$ cat config.mk
export PLATFORM = asap7
export DESIGN_NAME = uart_tx_flat
export DESIGN_NICKNAME = d
export VERILOG_FILES = /design/src/rtl/uart_tx_if.sv /design/src/rtl/uart_tx.sv /design/src/flat_wrapper.sv
export SDC_FILE = /design/constraint.sdc
export NUM_CORES = 1
export LEC_CHECK = 0
export BUFFER_PORTS_ARGS = -buffer_cell BUFx4_ASAP7_75t_R
export CORE_UTILIZATION = 55
export CORNER = TC
export DETAILED_ROUTE_END_ITERATION = 10
export PLACE_DENSITY = 0.75
export SYNTH_ARGS = -nofsm -noshare
export SYNTH_HDL_FRONTEND = slang
export SYNTH_SLANG_ARGS = --single-unit
$ cat constraint.sdc
# times in ps, capacitances in fF
create_clock -name clk -period 445 [get_ports clk]
set_input_delay 44.5 -clock clk [delete_from_list [all_inputs] [get_ports clk]]
set_output_delay 44.5 -clock clk [all_outputs]
set_load 0.5 [all_outputs]
$ cat src/rtl/uart_tx_if.sv
// Producer-to-transmitter bus: word handshake in, serial line and queue status out.
// The producer side is the master; the transmitter is the slave.
interface uart_tx_if #(
    parameter int DATA_BITS  = 8,
    parameter int FIFO_DEPTH = 4
);
    logic [DATA_BITS-1:0]        in_data;
    logic                        in_valid;
    logic                        in_ready;
    logic                        tx;
    logic                        busy;
    logic [$clog2(FIFO_DEPTH):0] fifo_count;

    modport master (output in_data, in_valid, input in_ready, tx, busy, fifo_count);
    modport slave  (input in_data, in_valid, output in_ready, tx, busy, fifo_count);
endinterface

$ cat src/rtl/uart_tx.sv
// Queued UART serialiser: start, DATA_BITS LSB first, optional parity, 1-2 stop bits.
// A word into an idle, empty queue starts its start bit one edge later; in_ready drops only when the queue is full.
module uart_tx #(
    parameter int CLKS_PER_BIT = 434,
    parameter int DATA_BITS    = 8,
    parameter int PARITY       = 0,
    parameter int STOP_BITS    = 1,
    parameter int FIFO_DEPTH   = 4
) (
    input  logic     clk,
    input  logic     rst,
    uart_tx_if.slave bus
);
    localparam int CNT_W = $clog2(CLKS_PER_BIT);
    localparam int PTR_W = $clog2(FIFO_DEPTH);
    localparam int IDX_W = $clog2(DATA_BITS);
    localparam logic [CNT_W-1:0] CNT_LAST  = CNT_W'(CLKS_PER_BIT - 1);
    localparam logic [IDX_W-1:0] DATA_LAST = IDX_W'(DATA_BITS - 1);
    localparam logic [IDX_W-1:0] STOP_LAST = IDX_W'(STOP_BITS - 1);
    localparam logic [PTR_W:0]   FULL_CNT  = (PTR_W + 1)'(FIFO_DEPTH);

    typedef enum logic [2:0] {S_IDLE, S_START, S_DATA, S_PARITY, S_STOP} state_t;

    logic [DATA_BITS-1:0] mem [FIFO_DEPTH];
    logic [PTR_W-1:0]     wr_ptr, rd_ptr;
    logic [PTR_W:0]       count;
    logic                 push, pop, fifo_empty;

    state_t               state, state_nxt;
    logic [CNT_W-1:0]     cnt, cnt_nxt;
    logic [IDX_W-1:0]     idx, idx_nxt;
    logic [DATA_BITS-1:0] word, word_nxt;
    logic                 tx_q, tx_nxt, wrap;

    assign fifo_empty     = (count == '0);
    assign bus.in_ready   = (count != FULL_CNT);
    assign push           = bus.in_valid && bus.in_ready;
    assign bus.tx         = tx_q;
    assign bus.fifo_count = count;
    assign bus.busy       = (state != S_IDLE) || !fifo_empty;
    assign wrap           = (cnt == CNT_LAST);

    always_ff @(posedge clk or posedge rst) begin
        if (rst) begin
            wr_ptr <= '0;
            rd_ptr <= '0;
            count  <= '0;
        end else begin
            if (push) wr_ptr <= wr_ptr + 1'b1;
            if (pop)  rd_ptr <= rd_ptr + 1'b1;
            if (push && !pop)      count <= count + 1'b1;
            else if (pop && !push) count <= count - 1'b1;
        end
    end

    always_ff @(posedge clk) begin
        if (push) mem[wr_ptr] <= bus.in_data;
    end

    always_ff @(posedge clk or posedge rst) begin
        if (rst) begin
            state <= S_IDLE;
            cnt   <= '0;
            idx   <= '0;
            word  <= '0;
            tx_q  <= 1'b1;
        end else begin
            state <= state_nxt;
            cnt   <= cnt_nxt;
            idx   <= idx_nxt;
            word  <= word_nxt;
            tx_q  <= tx_nxt;
        end
    end

    // Stop -> start pops in the same edge so back-to-back frames have no idle cycle.
    always_comb begin
        state_nxt = state;
        pop       = 1'b0;
        case (state)
            S_IDLE: begin
                if (!fifo_empty) begin
                    state_nxt = S_START;
                    pop       = 1'b1;
                end
            end
            S_START:  if (wrap) state_nxt = S_DATA;
            S_DATA:   if (wrap && idx == DATA_LAST) state_nxt = (PARITY != 0) ? S_PARITY : S_STOP;
            S_PARITY: if (wrap) state_nxt = S_STOP;
            S_STOP: begin
                if (wrap && idx == STOP_LAST) begin
                    if (!fifo_empty) begin
                        state_nxt = S_START;
                        pop       = 1'b1;
                    end else begin
                        state_nxt = S_IDLE;
                    end
                end
            end
            default: state_nxt = S_IDLE;
        endcase
    end

    // tx is computed for the state being entered so the registered line changes on the transition edge.
    always_comb begin
        word_nxt = pop ? mem[rd_ptr] : word;
        cnt_nxt  = (state == S_IDLE || wrap) ? '0 : cnt + 1'b1;
        if (state_nxt != state) idx_nxt = '0;
        else if (wrap)          idx_nxt = idx + 1'b1;
        else                    idx_nxt = idx;
        case (state_nxt)
            S_START:  tx_nxt = 1'b0;
            S_DATA:   tx_nxt = word[idx_nxt];
            S_PARITY: tx_nxt = (PARITY == 2) ? ^word : ~^word;
            default:  tx_nxt = 1'b1;
        endcase
    end
endmodule
$ cat src/flat_wrapper.sv
// flat-port wrapper written by rule: the top's interface ports become plain ports
module uart_tx_flat 
#(
    parameter int CLKS_PER_BIT = 434,
    parameter int DATA_BITS    = 8,
    parameter int PARITY       = 0,
    parameter int STOP_BITS    = 1,
    parameter int FIFO_DEPTH   = 4
)
  (clk, rst, bus_in_data, bus_in_valid, bus_in_ready, bus_tx, bus_busy, bus_fifo_count);
  uart_tx_if #(.DATA_BITS(DATA_BITS), .FIFO_DEPTH(FIFO_DEPTH)) bus_i ();
  input  logic clk;
  input  logic rst;
  input wire logic [$bits(bus_i.in_data)-1:0] bus_in_data;
  input wire logic [$bits(bus_i.in_valid)-1:0] bus_in_valid;
  output wire logic [$bits(bus_i.in_ready)-1:0] bus_in_ready;
  output wire logic [$bits(bus_i.tx)-1:0] bus_tx;
  output wire logic [$bits(bus_i.busy)-1:0] bus_busy;
  output wire logic [$bits(bus_i.fifo_count)-1:0] bus_fifo_count;
  assign bus_i.in_data = bus_in_data;
  assign bus_i.in_valid = bus_in_valid;
  assign bus_in_ready = bus_i.in_ready;
  assign bus_tx = bus_i.tx;
  assign bus_busy = bus_i.busy;
  assign bus_fifo_count = bus_i.fifo_count;
  uart_tx #(.CLKS_PER_BIT(CLKS_PER_BIT), .DATA_BITS(DATA_BITS), .PARITY(PARITY), .STOP_BITS(STOP_BITS), .FIFO_DEPTH(FIFO_DEPTH)) u_core (.clk(clk), .rst(rst), .bus(bus_i));
endmodule
$ cat asap7_excerpts/config.mk
# Excerpt of asap7/config.mk
# A value set with ?= is a default, which the design's own settings replace.
export DONT_USE_CELLS          = *x1p*_ASAP7* *xp*_ASAP7*
export DONT_USE_CELLS          += SDF* ICG*
export IO_PLACER_H             ?= M4
export IO_PLACER_V             ?= M5
export MIN_ROUTING_LAYER       ?= M2
export MIN_CLK_ROUTING_LAYER   ?= M4
export MAX_ROUTING_LAYER       ?= M7
$ cat asap7_excerpts/tech.lef
# Excerpt of asap7/lef/asap7_tech_1x_201209.lef
LAYER M1
  TYPE ROUTING ;
  DIRECTION VERTICAL ;
  PITCH 0.036 ;
  WIDTH 0.018 ;
END M1
LAYER M2
  TYPE ROUTING ;
  DIRECTION HORIZONTAL ;
  WIDTH 0.018 ;
  PITCH 0.045 0.036 ;
END M2
LAYER M3
  TYPE ROUTING ;
  DIRECTION VERTICAL ;
  PITCH 0.036 ;
  WIDTH 0.018 ;
END M3
LAYER M4
  TYPE ROUTING ;
  DIRECTION HORIZONTAL ;
  PITCH 0.048 ;
  WIDTH 0.024 ;
END M4
LAYER M5
  TYPE ROUTING ;
  DIRECTION VERTICAL ;
  PITCH 0.048 ;
  WIDTH 0.024 ;
END M5
LAYER M6
  TYPE ROUTING ;
  DIRECTION HORIZONTAL ;
  PITCH 0.064 ;
  WIDTH 0.032 ;
END M6
LAYER M7
  TYPE ROUTING ;
  DIRECTION VERTICAL ;
  PITCH 0.064 ;
  WIDTH 0.032 ;
  TYPE ROUTING ;
  DIRECTION VERTICAL ;
END M7
# Excerpt of asap7/lef/asap7sc7p5t_28_R_1x_220121a.lef
SITE asap7sc7p5t
  CLASS CORE ;
  SIZE 0.054 BY 0.270 ;
END asap7sc7p5t
$ cat asap7_excerpts/setRC.tcl
# Excerpt of asap7/setRC.tcl
# kohm/um and fF/um, for estimates until the routed wires are extracted.
set_layer_rc -layer M2 -resistance 4.62311E-02 -capacitance 1.84542E-01
set_layer_rc -layer M3 -resistance 3.63251E-02 -capacitance 1.53955E-01
set_layer_rc -layer M4 -resistance 2.03083E-02 -capacitance 1.89434E-01
set_layer_rc -layer M5 -resistance 1.93005E-02 -capacitance 1.71593E-01
set_layer_rc -layer M6 -resistance 1.18619E-02 -capacitance 1.76146E-01
set_layer_rc -layer M7 -resistance 1.25311E-02 -capacitance 1.47030E-01
set_wire_rc -signal -resistance 3.23151E-02 -capacitance 1.73323E-01
set_wire_rc -clock -resistance 5.13971E-02 -capacitance 1.44549E-01
$ cat asap7_excerpts/cells.lib
/* An excerpt, not the whole library; the values are those that the flow read. It holds, for a
   selection of cell families, the type with the most instances after synthesis of run 1. It also
   covers part of the worst setup path after layout of run 1. Some of that path's arcs have their
   delay table, with only the index points near the path's slews and loads. Of an arc's conditions,
   only those that set its delay on the path are kept. The other tables are samples, cut to their
   first index points. Units and nominal conditions, the same in each file, are given once.
   Everything else is left out. */
/* asap7/lib/NLDM/asap7sc7p5t_AO_RVT_TT_nldm_211120.lib.gz */
library (asap7sc7p5t_AO_RVT_TT_nldm_211120) {
  delay_model : table_lookup;
  capacitive_load_unit (1,ff);
  leakage_power_unit : "1pW";
  time_unit : "1ps";
  voltage_unit : "1V";
  input_threshold_pct_fall : 50;
  input_threshold_pct_rise : 50;
  nom_temperature : 25;
  nom_voltage : 0.7;
  output_threshold_pct_fall : 50;
  output_threshold_pct_rise : 50;
  slew_lower_threshold_pct_fall : 10;
  slew_lower_threshold_pct_rise : 10;
  slew_upper_threshold_pct_fall : 90;
  slew_upper_threshold_pct_rise : 90;
  operating_conditions (PVT_0P7V_25C) {
    process : 1;
    temperature : 25;
    voltage : 0.7;
  }
  lu_table_template (delay_template_7x7_x1) {
    variable_1 : input_net_transition;
    variable_2 : total_output_net_capacitance;
  }
  power_lut_template (power_template_7x7_x1) {
    variable_1 : input_transition_time;
    variable_2 : total_output_net_capacitance;
  }
  cell (AO211x2_ASAP7_75t_R) {
    area : 0.23328;
    pin (Y) {
      direction : output;
      function : "(A1 * A2) + (B) + (C)";
      timing () {
        related_pin : "C";
        timing_sense : positive_unate;
        timing_type : combinational;
        when : "(A1 * !A2 * !B)";
        cell_fall (delay_template_7x7_x1) {
          index_1 ("10, 20");
          index_2 ("1.44, 2.88");
          values ( \
            "23.9031, 27.3672", \
            "26.8414, 30.2974" \
          );
        }
      }
    }
    pin (A1) {
      direction : input;
      capacitance : 0.904652;
      rise_capacitance : 0.889725;
      fall_capacitance : 0.904652;
    }
    pin (A2) {
      direction : input;
      capacitance : 0.85239;
      rise_capacitance : 0.844793;
      fall_capacitance : 0.85239;
    }
    pin (B) {
      direction : input;
      capacitance : 0.820134;
      rise_capacitance : 0.806436;
      fall_capacitance : 0.820134;
    }
    pin (C) {
      direction : input;
      capacitance : 0.859869;
      rise_capacitance : 0.859869;
      fall_capacitance : 0.858046;
    }
  }
  cell (AO21x1_ASAP7_75t_R) {
    area : 0.08748;
    leakage_power () {
      value : 121.333;
    }
    pin (Y) {
      direction : output;
      function : "(A1 * A2) + (B)";
      internal_power () {
        related_pin : "B";
        when : "(!A1 * !A2)";
        rise_power (power_template_7x7_x1) {
          index_1 ("5, 10, 20");
          index_2 ("0.72, 1.44, 2.88");
          values ( \
            "0.101072, 0.105126, 0.108445", \
            "0.096912, 0.100737, 0.104178", \
            "0.092836, 0.0960597, 0.100402" \
          );
        }
      }
    }
    pin (A1) {
      direction : input;
      capacitance : 0.556025;
      rise_capacitance : 0.556025;
      fall_capacitance : 0.547479;
    }
    pin (A2) {
      direction : input;
      capacitance : 0.57002;
      rise_capacitance : 0.57002;
      fall_capacitance : 0.56961;
    }
    pin (B) {
      direction : input;
      capacitance : 0.570737;
      rise_capacitance : 0.56451;
      fall_capacitance : 0.570737;
    }
  }
}
/* asap7/lib/NLDM/asap7sc7p5t_INVBUF_RVT_TT_nldm_220122.lib.gz */
library (asap7sc7p5t_INVBUF_RVT_TT_nldm_211120) {
  cell (INVx1_ASAP7_75t_R) {
    area : 0.04374;
    leakage_power () {
      value : 51.1588;
    }
    pin (Y) {
      direction : output;
      function : "!A";
    }
    pin (A) {
      direction : input;
      capacitance : 0.619928;
      rise_capacitance : 0.619928;
      fall_capacitance : 0.619647;
    }
  }
}
/* asap7/lib/NLDM/asap7sc7p5t_OA_RVT_TT_nldm_211120.lib.gz */
library (asap7sc7p5t_OA_RVT_TT_nldm_211120) {
  lu_table_template (delay_template_7x7_x1) {
    variable_1 : input_net_transition;
    variable_2 : total_output_net_capacitance;
  }
  cell (OA211x2_ASAP7_75t_R) {
    area : 0.11664;
    pin (Y) {
      direction : output;
      function : "(A1 * B * C) + (A2 * B * C)";
      timing () {
        related_pin : "C";
        timing_sense : positive_unate;
        timing_type : combinational;
        when : "(A1 * A2 * B)";
        cell_fall (delay_template_7x7_x1) {
          index_1 ("5, 10, 20, 40, 80");
          index_2 ("1.44, 2.88, 5.76, 11.52, 23.04");
          values ( \
            "37.0058, 41.0607, 47.5157, 58.1901, 77.7215", \
            "38.6479, 42.7264, 49.1665, 59.8445, 79.4002", \
            "42.104, 46.1781, 52.5883, 63.3702, 82.926", \
            "49.774, 53.8421, 60.2916, 71.0875, 90.6308", \
            "64.0913, 68.2256, 74.6866, 85.4773, 104.973" \
          );
        }
      }
      timing () {
        related_pin : "C";
        timing_sense : positive_unate;
        timing_type : combinational;
        when : "(A1 * !A2 * B)";
        cell_fall (delay_template_7x7_x1) {
          index_1 ("5, 10, 20, 40, 80");
          index_2 ("1.44, 2.88, 5.76, 11.52");
          values ( \
            "36.5146, 40.7491, 47.4053, 58.4116", \
            "38.1572, 42.3889, 49.0445, 60.0563", \
            "41.6799, 45.9001, 52.5619, 63.5739", \
            "49.3739, 53.6024, 60.2321, 71.2397", \
            "63.6717, 67.9798, 74.6083, 85.6907" \
          );
        }
      }
    }
    pin (A1) {
      direction : input;
      capacitance : 0.488092;
      rise_capacitance : 0.483123;
      fall_capacitance : 0.488092;
    }
    pin (A2) {
      direction : input;
      capacitance : 0.516908;
      rise_capacitance : 0.516651;
      fall_capacitance : 0.516908;
    }
    pin (B) {
      direction : input;
      capacitance : 0.393812;
      rise_capacitance : 0.393812;
      fall_capacitance : 0.387549;
    }
    pin (C) {
      direction : input;
      capacitance : 0.404454;
      rise_capacitance : 0.404454;
      fall_capacitance : 0.395856;
    }
  }
}
/* asap7/lib/NLDM/asap7sc7p5t_SEQ_RVT_TT_nldm_220123.lib */
library (asap7sc7p5t_SEQ_RVT_TT_nldm_220123) {
  lu_table_template (delay_template_7x7) {
    variable_1 : input_net_transition;
    variable_2 : total_output_net_capacitance;
  }
  power_lut_template (passive_power_template_7x1) {
    variable_1 : input_transition_time;
  }
  cell (DFFASRHQNx1_ASAP7_75t_R) {
    area : 0.37908;
    pin (QN) {
      direction : output;
      function : "IQN";
      timing () {
        related_pin : "CLK";
        timing_sense : non_unate;
        timing_type : rising_edge;
        cell_rise (delay_template_7x7) {
          index_1 ("10, 20, 40");
          index_2 ("1.44, 2.88, 5.76");
          values ( \
            "58.1956, 66.7304, 80.8384", \
            "61.5683, 70.0939, 84.197", \
            "67.1315, 75.668, 89.7751" \
          );
        }
      }
    }
    pin (CLK) {
      direction : input;
      capacitance : 0.462899;
      rise_capacitance : 0.462899;
      fall_capacitance : 0.461096;
    }
    pin (D) {
      direction : input;
      capacitance : 0.561679;
      rise_capacitance : 0.561679;
      fall_capacitance : 0.558755;
    }
    pin (RESETN) {
      direction : input;
      capacitance : 0.73979;
      rise_capacitance : 0.73979;
      fall_capacitance : 0.737324;
    }
    pin (SETN) {
      direction : input;
      capacitance : 1.07945;
      rise_capacitance : 1.07724;
      fall_capacitance : 1.07945;
    }
    ff (IQN,IQNN) {
      clear : "!SETN";
      clocked_on : "CLK";
      next_state : "!D";
      preset : "!RESETN";
    }
  }
  cell (DFFHQNx1_ASAP7_75t_R) {
    area : 0.2916;
    leakage_power () {
      value : 229.737;
    }
    pin (QN) {
      direction : output;
      function : "IQN";
    }
    pin (CLK) {
      direction : input;
      capacitance : 0.474736;
      rise_capacitance : 0.474467;
      fall_capacitance : 0.474736;
      internal_power () {
        when : "(!D * !QN)";
        fall_power (passive_power_template_7x1) {
          index_1 ("5, 10, 20");
          values ( \
            "0.573837, 0.570405, 0.564506" \
          );
        }
      }
    }
    pin (D) {
      direction : input;
      capacitance : 0.558822;
      rise_capacitance : 0.558822;
      fall_capacitance : 0.555706;
    }
    ff (IQN,IQNN) {
      clocked_on : "CLK";
      next_state : "!D";
    }
  }
}
/* asap7/lib/NLDM/asap7sc7p5t_SIMPLE_RVT_TT_nldm_211120.lib.gz */
library (asap7sc7p5t_SIMPLE_RVT_TT_nldm_211120) {
  lu_table_template (delay_template_7x7_x1) {
    variable_1 : input_net_transition;
    variable_2 : total_output_net_capacitance;
  }
  cell (NAND2x1_ASAP7_75t_R) {
    area : 0.08748;
    leakage_power () {
      value : 91.2355;
    }
    pin (Y) {
      direction : output;
      function : "(!A) + (!B)";
      timing () {
        related_pin : "A";
        timing_sense : negative_unate;
        timing_type : combinational;
        cell_fall (delay_template_7x7_x1) {
          index_1 ("20, 40, 80");
          index_2 ("0.72, 1.44");
          values ( \
            "10.6367, 13.1409", \
            "13.2224, 16.3091", \
            "16.2852, 20.5129" \
          );
        }
      }
    }
    pin (A) {
      direction : input;
      capacitance : 0.990183;
      rise_capacitance : 0.990183;
      fall_capacitance : 0.953971;
    }
    pin (B) {
      direction : input;
      capacitance : 0.990331;
      rise_capacitance : 0.988843;
      fall_capacitance : 0.990331;
    }
  }
  cell (NOR2x1_ASAP7_75t_R) {
    area : 0.08748;
    leakage_power () {
      value : 82.0628;
    }
    pin (Y) {
      direction : output;
      function : "(!A * !B)";
    }
    pin (A) {
      direction : input;
      capacitance : 1.00136;
      rise_capacitance : 0.963743;
      fall_capacitance : 1.00136;
    }
    pin (B) {
      direction : input;
      capacitance : 1.01718;
      rise_capacitance : 1.01718;
      fall_capacitance : 1.01471;
    }
  }
  cell (OR4x2_ASAP7_75t_R) {
    area : 0.11664;
    pin (Y) {
      direction : output;
      function : "(A) + (B) + (C) + (D)";
      timing () {
        related_pin : "B";
        timing_sense : positive_unate;
        timing_type : combinational;
        cell_fall (delay_template_7x7_x1) {
          index_1 ("40, 80");
          index_2 ("1.44, 2.88, 5.76");
          values ( \
            "51.0508, 55.7372, 63.1759", \
            "59.5007, 64.3237, 71.7995" \
          );
        }
      }
    }
    pin (A) {
      direction : input;
      capacitance : 0.594252;
      rise_capacitance : 0.594252;
      fall_capacitance : 0.593237;
    }
    pin (B) {
      direction : input;
      capacitance : 0.551577;
      rise_capacitance : 0.539858;
      fall_capacitance : 0.551577;
    }
    pin (C) {
      direction : input;
      capacitance : 0.548324;
      rise_capacitance : 0.536945;
      fall_capacitance : 0.548324;
    }
    pin (D) {
      direction : input;
      capacitance : 0.565738;
      rise_capacitance : 0.553435;
      fall_capacitance : 0.565738;
    }
  }
}
* Yosys cells after proc, flatten, opt, wreduce, memory -nomap -nowiden
Memories as Yosys holds them, arrays and structs flattened. A register that Yosys moved wholly into a read port is not among the register bits.
Cells that the tools add are included.
** Word-level totals
- Register bits after elaboration :: 23
- Bits in writable memories :: 32
- Input bits :: 11
- Memories :: 1
** Memory list
- u_core.mem :: words 4, bits a word 8, rd ports 1, clocked after memory_dff 1, wr ports 1, line uart_tx.sv:24 : logic [DATA_BITS-1:0] mem [FIFO_DEPTH];
** Cells by class
- Add/sub/neg operators :: 6
- Order comparisons :: 1
- Equality and inequality tests :: 11
- Muxes and demuxes :: 20
- Reduce and logical (&&, ||, !) cells :: 16
** Operators by type and width (number)
- two-way mux 3 bit :: 9
- case mux 3 bit (5 select lines) :: 1
- equality test 3 x 2 -> 1 bit, second input constant :: 4
- adder 9 x 1 -> 9 bit, second input constant :: 1
- equality test 9 bit, second input constant :: 1
- logical NOT 3 bit :: 3
- two-way mux 9 bit :: 1
- XNOR reduction 8 bit :: 1
- adder 3 x 1 -> 3 bit, second input constant :: 2
- equality test 3 x 1 -> 1 bit, second input constant :: 2
- equality test 3 bit, second input constant :: 2
- two-way mux 1 bit :: 6
- logical AND 1 bit :: 5
- adder 2 x 1 -> 2 bit, second input constant :: 2
- < comparator 3 x 4 -> 1 bit, second input constant :: 1
- binary-select mux 1 bit (select 3 bit) :: 1
- logical NOT 1 bit :: 3
- inequality test 3 bit :: 1
- inequality test 3 bit, second input constant :: 1
- case mux 1 bit (3 select lines) :: 1
- nonzero test 3 bit :: 1
- subtractor 3 x 1 -> 3 bit, second input constant :: 1
- logical OR 1 bit :: 2
- case mux 1 bit (2 select lines) :: 1
- nonzero test 2 bit :: 1

* Depth between registers and ports, before layout
Gate-level depths: netlist of run 1.
- Word-level depth :: 9
- Gate-level depth with buffers :: 10
- Mapped depth without buffers :: 7

* Worst setup path after synthesis of run 1
OpenSTA, ideal clock, no wires.
- Path kind :: reg-to-reg
- From :: register u_core.idx[0]
- To :: register u_core.tx_q (netlist: u_core.bus.tx)
- Arrival :: 335.7 ps
- Required time :: 436.5 ps
- Setup slack :: 100.8 ps
- Stages on the path, launching flop included :: 9
- Path buffers :: 1
- Period minus slack after synthesis :: 344.2 ps
- Path through :: DFFASRHQNx1 -> OR3x1 -> OA21x2 -> OR4x2 -> OA211x2 -> BUFx3 -> AO21x1 -> AO211x2 -> OA211x2
** On the way
- Cells in the longest elaborated chain, start to end :: 9
** Ends and longest elaborated chain
- start: declaration :: line uart_tx.sv:31 : logic [IDX_W-1:0] idx, idx_nxt;
- start signal: assignment :: line uart_tx.sv:70 : idx <= idx_nxt;
- equality test 3 bit / logical NOT 3 bit (equally long branches) :: line uart_tx.sv:88, uart_tx.sv:91
- logical AND 1 bit (on tied branches) :: line uart_tx.sv:88, uart_tx.sv:91
- two-way mux 3 bit (on tied branches) :: line uart_tx.sv:88, uart_tx.sv:91
- case mux 3 bit (5 select lines) :: line uart_tx.sv:80 : case (state)
- inequality test 3 bit :: line uart_tx.sv:108 : if (state_nxt != state) idx_nxt = '0;
- two-way mux 3 bit :: line uart_tx.sv:108
- binary-select mux 1 bit (select 3 bit) :: line uart_tx.sv:113 : S_DATA: tx_nxt = word[idx_nxt];
- two-way mux 1 bit (not written as such) :: line uart_tx.sv:113
- case mux 1 bit (3 select lines) (*) :: line uart_tx.sv:111 : case (state_nxt)
- net u_core.tx_nxt :: line uart_tx.sv:33 : logic tx_q, tx_nxt, wrap;
- end signal: assignment :: line uart_tx.sv:72 : tx_q <= tx_nxt;
- end: declaration :: line uart_tx.sv:33
The timed path passes the listed nets; every way through them passes the cells marked *. The select of a mux whose other input is x is not followed.
A chain may end at the register's enable or synchronous reset.

* Worst setup path after layout of run 1
- From :: register u_core.cnt[1]
- To :: register u_core.tx_q (netlist: u_core.bus.tx)
** On the way
- Cells in the longest elaborated chain, start to end :: 9
** Ends and longest elaborated chain
- start: declaration :: line uart_tx.sv:30 : logic [CNT_W-1:0] cnt, cnt_nxt;
- start signal: assignment :: line uart_tx.sv:69 : cnt <= cnt_nxt;
- equality test 9 bit (*) :: line uart_tx.sv:41 : assign wrap = (cnt == CNT_LAST);
- logical AND 1 bit (on tied branches) :: line uart_tx.sv:91, uart_tx.sv:88
- two-way mux 3 bit (on tied branches) :: line uart_tx.sv:91, uart_tx.sv:88
- case mux 3 bit (5 select lines) :: line uart_tx.sv:80
- inequality test 3 bit :: line uart_tx.sv:108
- two-way mux 3 bit :: line uart_tx.sv:108
- binary-select mux 1 bit (select 3 bit) :: line uart_tx.sv:113
- two-way mux 1 bit (not written as such) :: line uart_tx.sv:113
- case mux 1 bit (3 select lines) (*) :: line uart_tx.sv:111
- net u_core.tx_nxt :: line uart_tx.sv:33
Marked as above.

* The excerpt's cells in the synthesized netlist of run 1
** Instances and area
- AO21x1 :: number 45, area of all instances 3.937 um^2
- NOR2x1 :: number 37, area of all instances 3.237 um^2
- DFFHQNx1 :: number 32, area of all instances 9.331 um^2
- DFFASRHQNx1 :: number 31, area of all instances 11.751 um^2
- INVx1 :: number 30, area of all instances 1.312 um^2
- NAND2x1 :: number 24, area of all instances 2.100 um^2
- OA211x2 :: number 17, area of all instances 1.983 um^2
- AO211x2 :: number 1, area of all instances 0.233 um^2
- OR4x2 :: number 1, area of all instances 0.117 um^2
- other types (22) :: number 132, area of all instances 13.807 um^2
- all cells :: number 350, area of all instances 47.808 um^2

* Cell delays on the worst setup path of the routed design of run 1
With extracted wires. A load is pins plus wire; the timer also models wire resistance, so a delay can differ from the table's value at that load.
** Start of the path
- Path kind :: reg-to-reg
- Launch clock arrival :: 61.3 ps
** Arc by arc
- DFFASRHQNx1 :: pins CLK -> QN, edges rise -> rise, input wire delay 0.0 ps, input transition 33.3 ps, fanout 4, output load 3.70 fF, cell delay 77.7 ps
- NAND2x1 :: pins A -> Y, edges rise -> fall, input wire delay 0.2 ps, input transition 47.4 ps, fanout 1, output load 0.59 fF, cell delay 13.2 ps
- OR5x1 :: pins E -> Y, edges fall -> fall, input wire delay 0.1 ps, input transition 13.8 ps, fanout 11, output load 8.90 fF, cell delay 81.5 ps
- OR4x2 :: pins B -> Y, edges fall -> fall, input wire delay 1.0 ps, input transition 75.1 ps, fanout 1, output load 0.53 fF, cell delay 55.4 ps
- OA211x2 :: pins C -> Y, edges fall -> fall, input wire delay 0.0 ps, input transition 14.7 ps, fanout 12, output load 9.74 fF, cell delay 57.2 ps
- OA211x2 :: pins C -> Y, edges fall -> fall, input wire delay 1.9 ps, input transition 46.6 ps, fanout 1, output load 0.99 fF, cell delay 50.9 ps
- AO211x2 :: pins C -> Y, edges fall -> fall, input wire delay 0.1 ps, input transition 14.0 ps, fanout 1, output load 0.44 fF, cell delay 22.7 ps
- OA211x2 :: pins C -> Y, edges fall -> fall, input wire delay 0.0 ps, input transition 7.3 ps, fanout 1, output load 0.66 fF, cell delay 35.6 ps
** At the end point
- Arrival :: 458.8 ps
- Required time :: 500.4 ps
- Setup slack :: 41.6 ps

==> out/qor.csv, run 1 <==
metric;value;unit
p_seq_share;49.3;%
grt_usage;7.588;%
n_antenna_cell;0;
synth_adder_area_share;0;%
status;complete, no violations;
hold_buffers;0;
post-route-min-period;403.4;ps
setup_slack;41.57;ps
clock_tree.root_cell;BUFx2;
critPathRequiredTime;500;ps
max_stage_delay;82;ps
grt_max_degree;20;
leakage;43.29;nW
clkLatencyLatePin;62;ps
crit_slowest_cell;OR5x1;
post_cts_resized;0;
worst-slew-pin-transition;150.9;ps
place_ws;50.77;ps
slew_viol_final;0;
avgSynthCellArea;0.1366;um2
final_common_cell;AO21x1;
cp.arrival;459;ps
wirelength;724;um
seq_area;21.08;um2
gp_congestion;0.5771;
fillers;514;
antenna_left;0;
syn_to_final_growth;10.77;%
rows;34;
critPathMaxFanout;12;
swShare;31.16;%
cts.reportedPaths.clkPinSlew;35;ps
io_buffers;16;
cap_violations;0;
crit_type;flop to flop;
max_freq;2479;MHz
nets;400;
synth-xor-area-share;5.703;%
cts_tree;built;
netlist_area;47.81;um2
drt-initial-drc-count;64;
netlist_instances;350;
multi_input_area;23.74;um2
grt-ovfl-total;0;
synthDistinctLibCells;31;
clock_path_buffers;2;
synth_compound_area_share;19.61;%
fp.dieArea;128.2;um2
worstHoldPathType;input port to flop;
vias;2908;
p_comb_share;30.4;%
ys_ff_latch;63;
die_w;11.32;um
cts_max_level;3;
ys_seq_area_share;44.10;%
cts_made_buffers;9;
hold_viol_final;0;
ios;17;
cp-end-kind;flop;
crit_chain;NAND2x1, OR5x1, OR4x2, OA211x2, OA211x2, AO211x2, OA211x2;
cts_setup_buffers;0;
drive_above_1_share;25.89;%
cts_sinks;63;
dr.pass1.iters;3;
startpoint_type;flop;
p_int;389.3;uW
p_per_area;10680;nW/um2
viasPerCell;6.294;
rsz0062_at_grt;false;
pwr-share-clk;20.3;%
relSlewSlack;52.84;%
ys_warn_count;1;
setup_violations;0;
setup_tns;0;ps
grt_first_pass_wirelength;1.254;mm
synth_comb_area_leader;simple AND/OR/NAND/NOR gates;
core_area;85.26;um2
start_util;56.07;%
grt_pass1_vias;2884;
crit_top_cell;OA211x2;
clock_skew;6.923;ps
switchingPower;176.2;uW
synth_simple_gate_area_share;24.34;%
final_cell_mix;45 x AO21x1, 37 x NOR2x1, 32 x DFFHQNx1;
dpl.hpwl;526.7;um
routedWlPerCell;1.567;um
ir_drop;0.002454;V
die_y;11.32;um
drc;0;
min_period_over_period;90.66;%
worst paths after layout:
| kind | slack, ps | start | end | depth (start not counted) |
|---|---|---|---|---|
| min in group asynchronous | 8 | rst | u_core.bus.fifo_count[2]$_DFFE_PP0P_ | 2 |
| worst max register to register | 42 | u_core.cnt[1]$_DFF_PP0_ | u_core.bus.tx$_DFF_PP1_ | 7 |
| worst min register to register | 62 | u_core.word[5]$_DFFE_PP0P_ | u_core.word[5]$_DFFE_PP0P_ | 1 |
| worst max-delay path | 42 | u_core.cnt[1]$_DFF_PP0_ | u_core.bus.tx$_DFF_PP1_ | 7 |
| max in group asynchronous | 346 | rst | u_core.word[3]$_DFFE_PP0P_ | 3 |
| worst min-delay path | 7 | bus_in_data[4] | u_core.mem[0][4]$_DFFE_PP_ | 2 |
power by group through the flow:
stage / logic, mW / registers (mW) / clock network [mW]
after floorplan: 0.162 / 0.277 / 0
after global placement: 0.170 / 0.285 / 0
after detailed placement: 0.172 / 0.285 / 0
after CTS: 0.173 / 0.279 / 0.117
after global routing: 0.184 / 0.282 / 0.121
final: 0.172 / 0.279 / 0.115
through the flow:
step	cells	power [mW]	utilization, %	hold slack, ps	instance area, um2
6_report	462	0.5656	62.11	7.255	52.95
5_1_grt	462	0.5875	62.11	1.522	52.95
4_1_cts	462	0.5686	62.11	4.079	52.95
3_5_place_dp	446	0.4575	60.24	64.40	51.37
3_3_place_gp	446	0.4553	60.24	63.63	51.37
2_1_floorplan	380	0.4394	-	52.70	49.12
registers in the layout, indices dropped and copies added, names as in the netlist:
| name | flops |
|---|---|
| u_core.bus.tx | 1 |
| u_core.rd_ptr | 2 |
| u_core.word | 8 |
| u_core.idx | 3 |
| u_core.cnt | 9 |
| u_core.wr_ptr | 2 |
| u_core.mem | 32 |
| u_core.bus.fifo_count | 3 |
| u_core.state | 3 |
cell usage after synthesis:
| cell type | count | share of area [%] |
|---|---|---|
| AND3x1 | 20 | 3.7 |
| OR5x1 | 2 | 0.49 |
| OR3x2 | 1 | 0.21 |
| AND2x2 | 15 | 2.7 |
| OAI21x1 | 4 | 0.98 |
| AOI211x1 | 1 | 0.37 |
| DFFHQNx1 | 32 | 20 |
| AO32x1 | 3 | 0.73 |
| OA31x2 | 1 | 0.46 |
| NOR2x1 | 37 | 6.8 |
| AO211x2 | 1 | 0.49 |
| AO221x1 | 1 | 0.30 |
| NAND2x1 | 24 | 4.4 |
| AO22x1 | 1 | 0.27 |
| BUFx6f | 1 | 0.30 |
| OR4x2 | 1 | 0.24 |
| OA21x2 | 9 | 1.9 |
| OR4x1 | 3 | 0.64 |
| BUFx2 | 18 | 2.7 |
| TIEHIx1 | 1 | 0.091 |
| OA211x2 | 17 | 4.1 |
| INVx1 | 30 | 2.7 |
| XOR2x2 | 4 | 1.3 |
| DFFASRHQNx1 | 31 | 25 |
| BUFx3 | 2 | 0.37 |
| XNOR2x2 | 13 | 4.4 |
| AOI21x1 | 7 | 1.7 |
| OR3x1 | 15 | 2.7 |
| AO21x1 | 45 | 8.2 |
| NAND3x1 | 4 | 1.3 |
| OR2x2 | 6 | 1.1 |
kinds of logic after synthesis:
kind of cell | after synthesis
AO/OA/AOI/OAI | 90
flip-flops | 63
buffers and inverters | 51
AND/OR/NAND/NOR | 128
other | 1
XOR/XNOR | 17
worst max-delay path, delay by kind of cell (launching register included):
family,cells,cell delay (ps)
AND/OR/NAND/NOR,3,150
AO/OA/AOI/OAI,4,166
flip-flops,1,78
cell type report:
cell class / instances / share of cell area (%)
multi-input cells: 235 / 44.82
flip-flops and latches: 63 / 39.81
well taps: 68 / 3.744
repair buffers: 19 / 3.579
clock buffers: 13 / 2.643
tie cells: 31 / 2.561
inverters: 30 / 2.478
clock inverters: 3 / 0.3579
per-layer routing:
metal / up-vias / GRT usage, % / share of wire [%] / routed length (um)
M4: 18 / 2.249 / 5.8 / 42
M7: - / 0 / 0 / 0
M1: 1221 / - / - / -
M6: 0 / 0 / 0 / 0
M3: 102 / 15.94 / 52 / 376
M2: 1567 / 16.53 / 40 / 288
M5: 0 / 2.232 / 2.2 / 16
Note: power is estimated with default switching activity, not from simulation.
==> run 2: changes to the inputs <==
--- a/config.mk
+++ b/config.mk
@@ -6,10 +6,10 @@
 export NUM_CORES = 1
 export LEC_CHECK = 0
 export BUFFER_PORTS_ARGS = -buffer_cell BUFx4_ASAP7_75t_R
-export CORE_UTILIZATION = 55
+export CORE_UTILIZATION = 50
 export CORNER = TC
 export DETAILED_ROUTE_END_ITERATION = 10
-export PLACE_DENSITY = 0.75
+export PLACE_DENSITY = 0.69
 export SYNTH_ARGS = -nofsm -noshare
 export SYNTH_HDL_FRONTEND = slang
 export SYNTH_SLANG_ARGS = --single-unit
==> run 2 against run 1 <==
  * Cell count grew 0.87%
  * Sequential cell count unchanged
  * Cell area grew 1.4%
  * Via count is 5.1% higher
  * First-iteration DRC count fell by 14%
  * Fmax grew 6.0%
  * Register-to-register slack better by 23 ps
==> out/qor.csv, run 2 (synthesis gave the netlist of run 1 again) <==
metric;value;unit;change
post_cts_resized;0;;unchanged
largest_registers;u_core.mem x32, u_core.cnt x9, u_core.word x8;;unchanged
crit_type;flop to flop;;unchanged
crit_chain;NAND2x1, OR5x1, BUFx3, OA21x2, OA211x2, OA211x2, AO211x2, OA211x2;;was NAND2x1, OR5x1, OR4x2, OA211x2, OA211x2, AO211x2, OA211x2
reg2reg_from;u_core.cnt[1]$_DFF_PP0_;;unchanged
critPathRequiredTime;502;ps;was 500 ps
routedWlPerCell;1.620;um;was 1.567 um
cp.arrival;437;ps;was 459 ps
setup.worst_path.end;u_core.bus.tx$_DFF_PP1_;;unchanged
reg2reg_depth;8;;was 7
slew_viol_final;0;;unchanged
grt_usage;7.166;%;was 7.588%
start_util;52.05;%;was 56.07%
clock_tree.root_cell;BUFx2;;unchanged
largest_register;u_core.mem;;unchanged
fin_cells;466;;was 462
max_freq;2628;MHz;was 2479 MHz
critPathMaxFanout;12;;unchanged
worst-slew-pin-transition;153.0;ps;was 150.9 ps
relSlewSlack;52.20;%;was 52.84%
viasPerCell;6.556;;was 6.294
leakage;44.48;nW;was 43.29 nW
p_total;598.0;uW;was 565.6 uW
setup_tns;0;ps;unchanged
hold_buffers;0;;unchanged
fp.dieArea;138.7;um2;was 128.2 um2
grt_first_pass_wirelength;1.287;mm;was 1.254 mm
hold_viol_final;0;;unchanged
setup_violations;0;;unchanged
post-route-min-period;380.5;ps;was 403.4 ps
drt-initial-drc-count;55;;was 64
grt_max_degree;22;;was 20
crit_slowest_cell;DFFASRHQNx1;;was OR5x1
vias;3055;;was 2908
worstSetupPathDepth;8;;was 7
wirelength;755;um;was 724 um
cts.reportedPaths.clkPinSlew;34;ps;was 35 ps
dr.pass1.iters;4;;was 3
grt-ovfl-total;0;;unchanged
ir_drop;0.002538;V;was 0.002454 V
cp_num_buf_inv;1;;was 0
rsz0062_at_grt;false;;unchanged
fin_area;53.70;um2;was 52.95 um2
cts_sinks;63;;unchanged
startpoint_type;flop;;unchanged
dpl.hpwl;534;um;was 526.7 um
setup_slack;64.53;ps;was 41.57 ps
place_ws;71.12;ps;was 50.77 ps
clock_path_buffers;2;;unchanged
io_buffers;16;;unchanged
cts_tree;built;;unchanged
gp_congestion;0.5552;;was 0.5771
place_inst;449;;was 446
n_antenna_cell;0;;unchanged
r2r_setup_slack;65;ps;was 42 ps
max_stage_delay;77;ps;was 82 ps
path_delay_family;compound AO/OA/AOI/OAI gates;;unchanged
status;complete, no violations;;unchanged
drive_above_1_share;26.52;%;was 25.89%
core_area;91.85;um2;was 85.26 um2
antenna_left;0;;unchanged
ios;17;;unchanged
clock_skew;7.956;ps;was 6.923 ps
cap_violations;0;;unchanged
syn_to_final_growth;12.32;%;was 10.77%
rows;35;;was 34
cp-startpoint;u_core.cnt[1]$_DFF_PP0_;;unchanged
drc;0;;unchanged
place_area;51.51;um2;was 51.37 um2
worstHoldPathType;input port to async pin;;was input port to flop
final_cell_mix;45 x AO21x1, 37 x NOR2x1, 32 x DFFHQNx1, 31 x DFFASRHQNx1, 31 x TIEHIx1;;was 45 x AO21x1, 37 x NOR2x1, 32 x DFFHQNx1
p_per_area;11140;nW/um2;was 10680 nW/um2
clkLatencyLatePin;64;ps;was 62 ps
die_w;11.78;um;was 11.32 um
min_period_over_period;85.50;%;was 90.66%
cts_max_level;3;;unchanged
grt_pass1_vias;2843;;was 2884
cts_setup_buffers;0;;unchanged
r2r-end;u_core.bus.tx$_DFF_PP1_;;unchanged
largest_reg_flops;32;;unchanged
nets;402;;was 400
die_y;11.78;um;was 11.32 um
crit_top_cell;OA211x2;;unchanged
cts_made_buffers;9;;unchanged
final_common_cell;AO21x1;;unchanged
cp-end-kind;flop;;unchanged
==> run 2: changes by cell type in the layout (fill, tap and decap cells not counted) <==
cell / change
BUFx10: +1
BUFx2: +2
BUFx24: +1
BUFx3: +1
INVx1: -1
INVx3: -2
==> run 2: worst register-to-register path, delay by kind of cell (launching register included) <==
family,cells,stage delay (ps)
AO/OA/AOI/OAI,5,189
flip-flops,1,77
AND/OR/NAND/NOR,2,77
buffers and inverters,1,35
==> run 2: per-layer routing <==
metal  vias up  GRT usage [%]  routed length (um)
M7           -              0                   0
M6           0              0                   0
M5           0          1.876                  14
M4          19          2.543                  62
M3         137          14.34                 376
M2        1674          16.31                 301
M1        1225              -                   -
==> run 2: area by class of cell <==
class	count	area [um2]
Clock buffer	16	2.114
Fill cell	516	38.16
Inverter	30	1.312
Multi-Input combinational cell	235	23.74
Sequential cell	63	21.08
Tap cell	70	2.041
Tie cell	31	1.356
Timing Repair Buffer	21	2.056
==> run 2: how the worst min path moves through the flow <==
stage	endpoint	slack (ps)
after global placement	u_core.word[5]$_DFFE_PP0P_	65
after global routing	u_core.mem[2][5]$_DFFE_PP_	0.4
after detailed placement	u_core.word[5]$_DFFE_PP0P_	65
after CTS	u_core.cnt[8]$_DFF_PP0_	2
after floorplan	u_core.mem[0][0]$_DFFE_PP_	53
final	u_core.cnt[5]$_DFF_PP0_	3
==> run 2: report_power, final <==
part | internal [mW] | total (mW) | switching [mW] | leakage (nW)
sequential | 0.236 | 0.278 | 0.0422 | 12.7
combinational | 0.0983 | 0.172 | 0.0740 | 29.0
clock | 0.0864 | 0.147 | 0.0608 | 2.76
==> run 2: stage by stage <==
stage,hold slack [ps],utilization (%)
floorplan,52.70,-
global placement,65.40,56.08
detailed placement,65.08,56.08
CTS,2.362,58.38
global route,0.4185,58.46
finish,3.392,58.46
==> run 3: changes to the inputs <==
--- a/config.mk
+++ b/config.mk
@@ -5,6 +5,7 @@
 export SDC_FILE = /design/constraint.sdc
 export NUM_CORES = 1
 export LEC_CHECK = 0
+export ABC_AREA = 1
 export BUFFER_PORTS_ARGS = -buffer_cell BUFx4_ASAP7_75t_R
 export CORE_UTILIZATION = 50
 export CORNER = TC
==> run 3 against run 2 <==
  * Clock power down 34%
  * Wire length up 0.66%
  * Total power up 37%
  * Via count about the same
  * Critical path depth up 4
  * Fmax up 8.4%
  * Critical endpoint unchanged
  * Highest routed layer unchanged
  * Sequential share of layout area down 0.68 points
  * Cell area up 1.8%
  * Combinational power up 120%
==> out/qor.csv, run 3 <==
metric;value;unit;change
wirelength;760;um;was 755 um
leakage;38.71;nW;was 44.48 nW
p_comb_share;46.8;%;was 28.8%
synthDistinctLibCells;29;;was 31
crit_chain;NOR2x2, NAND3x2, NOR2x2, NAND3x2, NAND3x1, AOI21x1, NAND2x2, INVx3, NAND2x1, AOI21x1, OAI21x1, AOI21x1;;was NAND2x1, OR5x1, BUFx3, OA21x2, OA211x2, OA211x2, AO211x2, OA211x2
grt_first_pass_wirelength;1.289;mm;was 1.287 mm
p_per_area;14970;nW/um2;was 11140 nW/um2
antenna_left;0;;unchanged
clock_path_buffers;2;;unchanged
ys_ff_latch;63;;unchanged
ys_seq_area_share;43.05;%;was 44.10%
final_cell_mix;55 x INVx1, 50 x NOR2x1, 43 x AO21x1, 38 x NAND2x1, 32 x DFFHQNx1;;was 45 x AO21x1, 37 x NOR2x1, 32 x DFFHQNx1, 31 x DFFASRHQNx1, 31 x TIEHIx1
n_antenna_cell;0;;unchanged
die_y;11.90;um;was 11.78 um
cts_max_level;3;;unchanged
critPathRequiredTime;489;ps;was 502 ps
worst-slew-pin-transition;151.4;ps;was 153.0 ps
largest_reg_flops;32;;unchanged
cts.reportedPaths.clkPinSlew;33;ps;was 34 ps
ir_drop;0.003952;V;was 0.002538 V
clkLatencyLatePin;62;ps;was 64 ps
grt_usage;7.196;%;was 7.166%
cts_sinks;63;;unchanged
clock_tree.root_cell;BUFx2;;unchanged
p_seq_share;41.4;%;was 46.6%
max_freq;2849;MHz;was 2628 MHz
dpl.hpwl;573.7;um;was 534 um
clock_skew;6.044;ps;was 7.956 ps
routedWlPerCell;1.517;um;was 1.620 um
cap_violations;0;;unchanged
rsz0062_at_grt;false;;unchanged
die_w;11.90;um;was 11.78 um
cp.arrival;395;ps;was 437 ps
grt-ovfl-total;0;;unchanged
status;complete, no violations;;unchanged
drc;0;;unchanged
max_stage_delay;78;ps;was 77 ps
netlist_instances;376;;was 350
critPathMaxFanout;10;;was 12
avgSynthCellArea;0.1303;um2;was 0.1366 um2
yosysTopAreaCell;DFFASRHQNx1;;unchanged
drive_above_1_share;20.98;%;was 26.52%
grt_pass1_vias;2904;;was 2843
yosysMostFrequentCell;INVx1;;was AO21x1
vias;3058;;was 3055
slew_viol_final;0;;unchanged
cts_setup_buffers;0;;unchanged
largest_register;u_core.mem;;unchanged
crit_top_cell;AOI21x1;;was OA211x2
setup_violations;0;;unchanged
ys_warn_count;1;;unchanged
path_delay_family;simple AND/OR/NAND/NOR gates;;was compound AO/OA/AOI/OAI gates
ios;17;;unchanged
synthArstFlopShare;49.21;%;unchanged
cp-end-kind;flop;;unchanged
crit_type;flop to flop;;unchanged
synthTopCellsByArea;DFFASRHQNx1 24%, DFFHQNx1 19%, NOR2x1 8.9%, AO21x1 7.7%, NAND2x1 6.8%;;was DFFASRHQNx1 25%, DFFHQNx1 20%, AO21x1 8.2%, NOR2x1 6.8%, NAND2x1 4.4%
cts_tree;built;;unchanged
p_int;520.9;uW;was 420.9 uW
pwr-share-clk;11.8;%;was 24.6%
final_common_cell;INVx1;;was AO21x1
swShare;36.33;%;was 29.61%
gp_congestion;0.5220;;was 0.5552
viasPerCell;6.104;;was 6.556
io_buffers;16;;unchanged
dr.pass1.iters;4;;unchanged
rows;36;;was 35
synth_top_flop_cell;DFFHQNx1;;unchanged
crit_slowest_cell;DFFASRHQNx1;;unchanged
netlist_area;48.97;um2;was 47.81 um2
whs;7.778;ps;was 3.392 ps
min_period_over_period;78.88;%;was 85.50%
hold_buffers;0;;unchanged
start_util;51.27;%;was 52.05%
cts_made_buffers;9;;unchanged
largest_registers;u_core.mem x32, u_core.cnt x9, u_core.word x8;;unchanged
synth_top_area_share;24.00;%;was 24.58%
relSlewSlack;52.68;%;was 52.20%
hold_viol_final;0;;unchanged
setup_tns;0;ps;unchanged
grt_max_degree;20;;was 22
core_area;95.53;um2;was 91.85 um2
drt-initial-drc-count;28;;was 55
fp.dieArea;141.5;um2;was 138.7 um2
synth_commonest_cells;55 x INVx1, 50 x NOR2x1, 43 x AO21x1, 38 x NAND2x1, 32 x DFFHQNx1;;was 45 x AO21x1, 37 x NOR2x1, 32 x DFFHQNx1, 31 x DFFASRHQNx1, 30 x INVx1
worstHoldPathType;input port to flop;;was input port to async pin
switchingPower;297.3;uW;was 177.1 uW
post-route-min-period;351.0;ps;was 380.5 ps
syn_to_final_growth;11.58;%;was 12.32%
post_cts_resized;0;;unchanged
nets;435;;was 402
cp_num_buf_inv;1;;unchanged
startpoint_type;flop;;unchanged
-- run 3: cell count changes after synthesis, moves of 9 or more --
cell | previous run | this run
XOR2x2 | 4 | 13
INVx1 | 30 | 55
NOR2x1 | 37 | 50
BUFx2 | 18 | 9
OA211x2 | 17 | 0
OR3x1 | 15 | 5
OA21x2 | 9 | 19
XNOR2x2 | 13 | 1
NAND2x1 | 24 | 38
-- run 3: path summary, 6_finish.rpt --
kind	startpoint	endpoint	slack [ps]	cells past startpoint
setup reg to reg	u_core.cnt[4]$_DFF_PP0_	u_core.bus.tx$_DFF_PP1_	94	12
hold reg to reg	u_core.cnt[5]$_DFF_PP0_	u_core.cnt[5]$_DFF_PP0_	63	1
max in group asynchronous	rst	u_core.rd_ptr[1]$_DFFE_PP0P_	342	3
min in group asynchronous	rst	u_core.cnt[2]$_DFF_PP0_	12	2
hold / removal	bus_in_data[7]	u_core.mem[3][7]$_DFFE_PP_	8	2
setup / recovery	u_core.cnt[4]$_DFF_PP0_	u_core.bus.tx$_DFF_PP1_	94	12
-- run 3: through the flow --
step	area (um2)	total power [mW]	worst slack [ps]	util (%)	instances
CTS	54.65	0.8229	92.48	57.20	501
global route	54.65	0.8512	75.08	57.20	501
floorplan	50.29	0.6887	117.3	-	406
global placement	53.36	0.7260	100.0	55.86	485
detailed placement	53.36	0.7293	99.18	55.86	485
finish	54.65	0.8183	93.98	57.20	501
-- run 3: worst register-to-register path, stage by stage, from the launching register on --
cell and delay [ps]:
DFFASRHQNx1 78, NOR2x2 30, NAND3x2 24, NOR2x2 30, NAND3x2 33, NAND3x1 16, AOI21x1 30, NAND2x2 25
INVx3 15, NAND2x1 11, AOI21x1 14, OAI21x1 13, AOI21x1 13
-- run 3: logic make-up after synthesis --
kind of cell,after synthesis,share of synthesized area (%)
buffers and inverters,74,7.621
XOR/XNOR,14,4.585
other,1,0.08931
AND/OR/NAND/NOR,136,26.56
AO/OA/AOI/OAI,88,18.10
flip-flops,63,43.05
-- run 3: final cells by class --
class                   count  area, um2
clock buffers              13      1.064
fillers                   528      40.88
repair buffers             18      1.808
tie cells                  31      1.356
multi-input cells         238      24.12
clock inverters             3     0.2187
inverters                  63      2.901
well taps                  72      2.100
flip-flops and latches     63      21.08
-- run 3: power groups by stage --
stage	clock network [mW]	logic, mW	registers, mW
floorplan	0	0.352	0.336
global placement	0	0.381	0.345
detailed placement	0	0.383	0.346
CTS	0.0984	0.385	0.339
global route	0.104	0.403	0.344
finish	0.0966	0.383	0.339
-- run 3: layer usage --
metal / vias up / track usage, % / wire (um)
M3: 102 / 15.07 / 384
M5: 0 / 2.037 / 16
M7: - / 0 / 0
M1: 1260 / - / -
M6: 0 / 0 / 0
M4: 21 / 2.487 / 52
M2: 1675 / 15.54 / 307
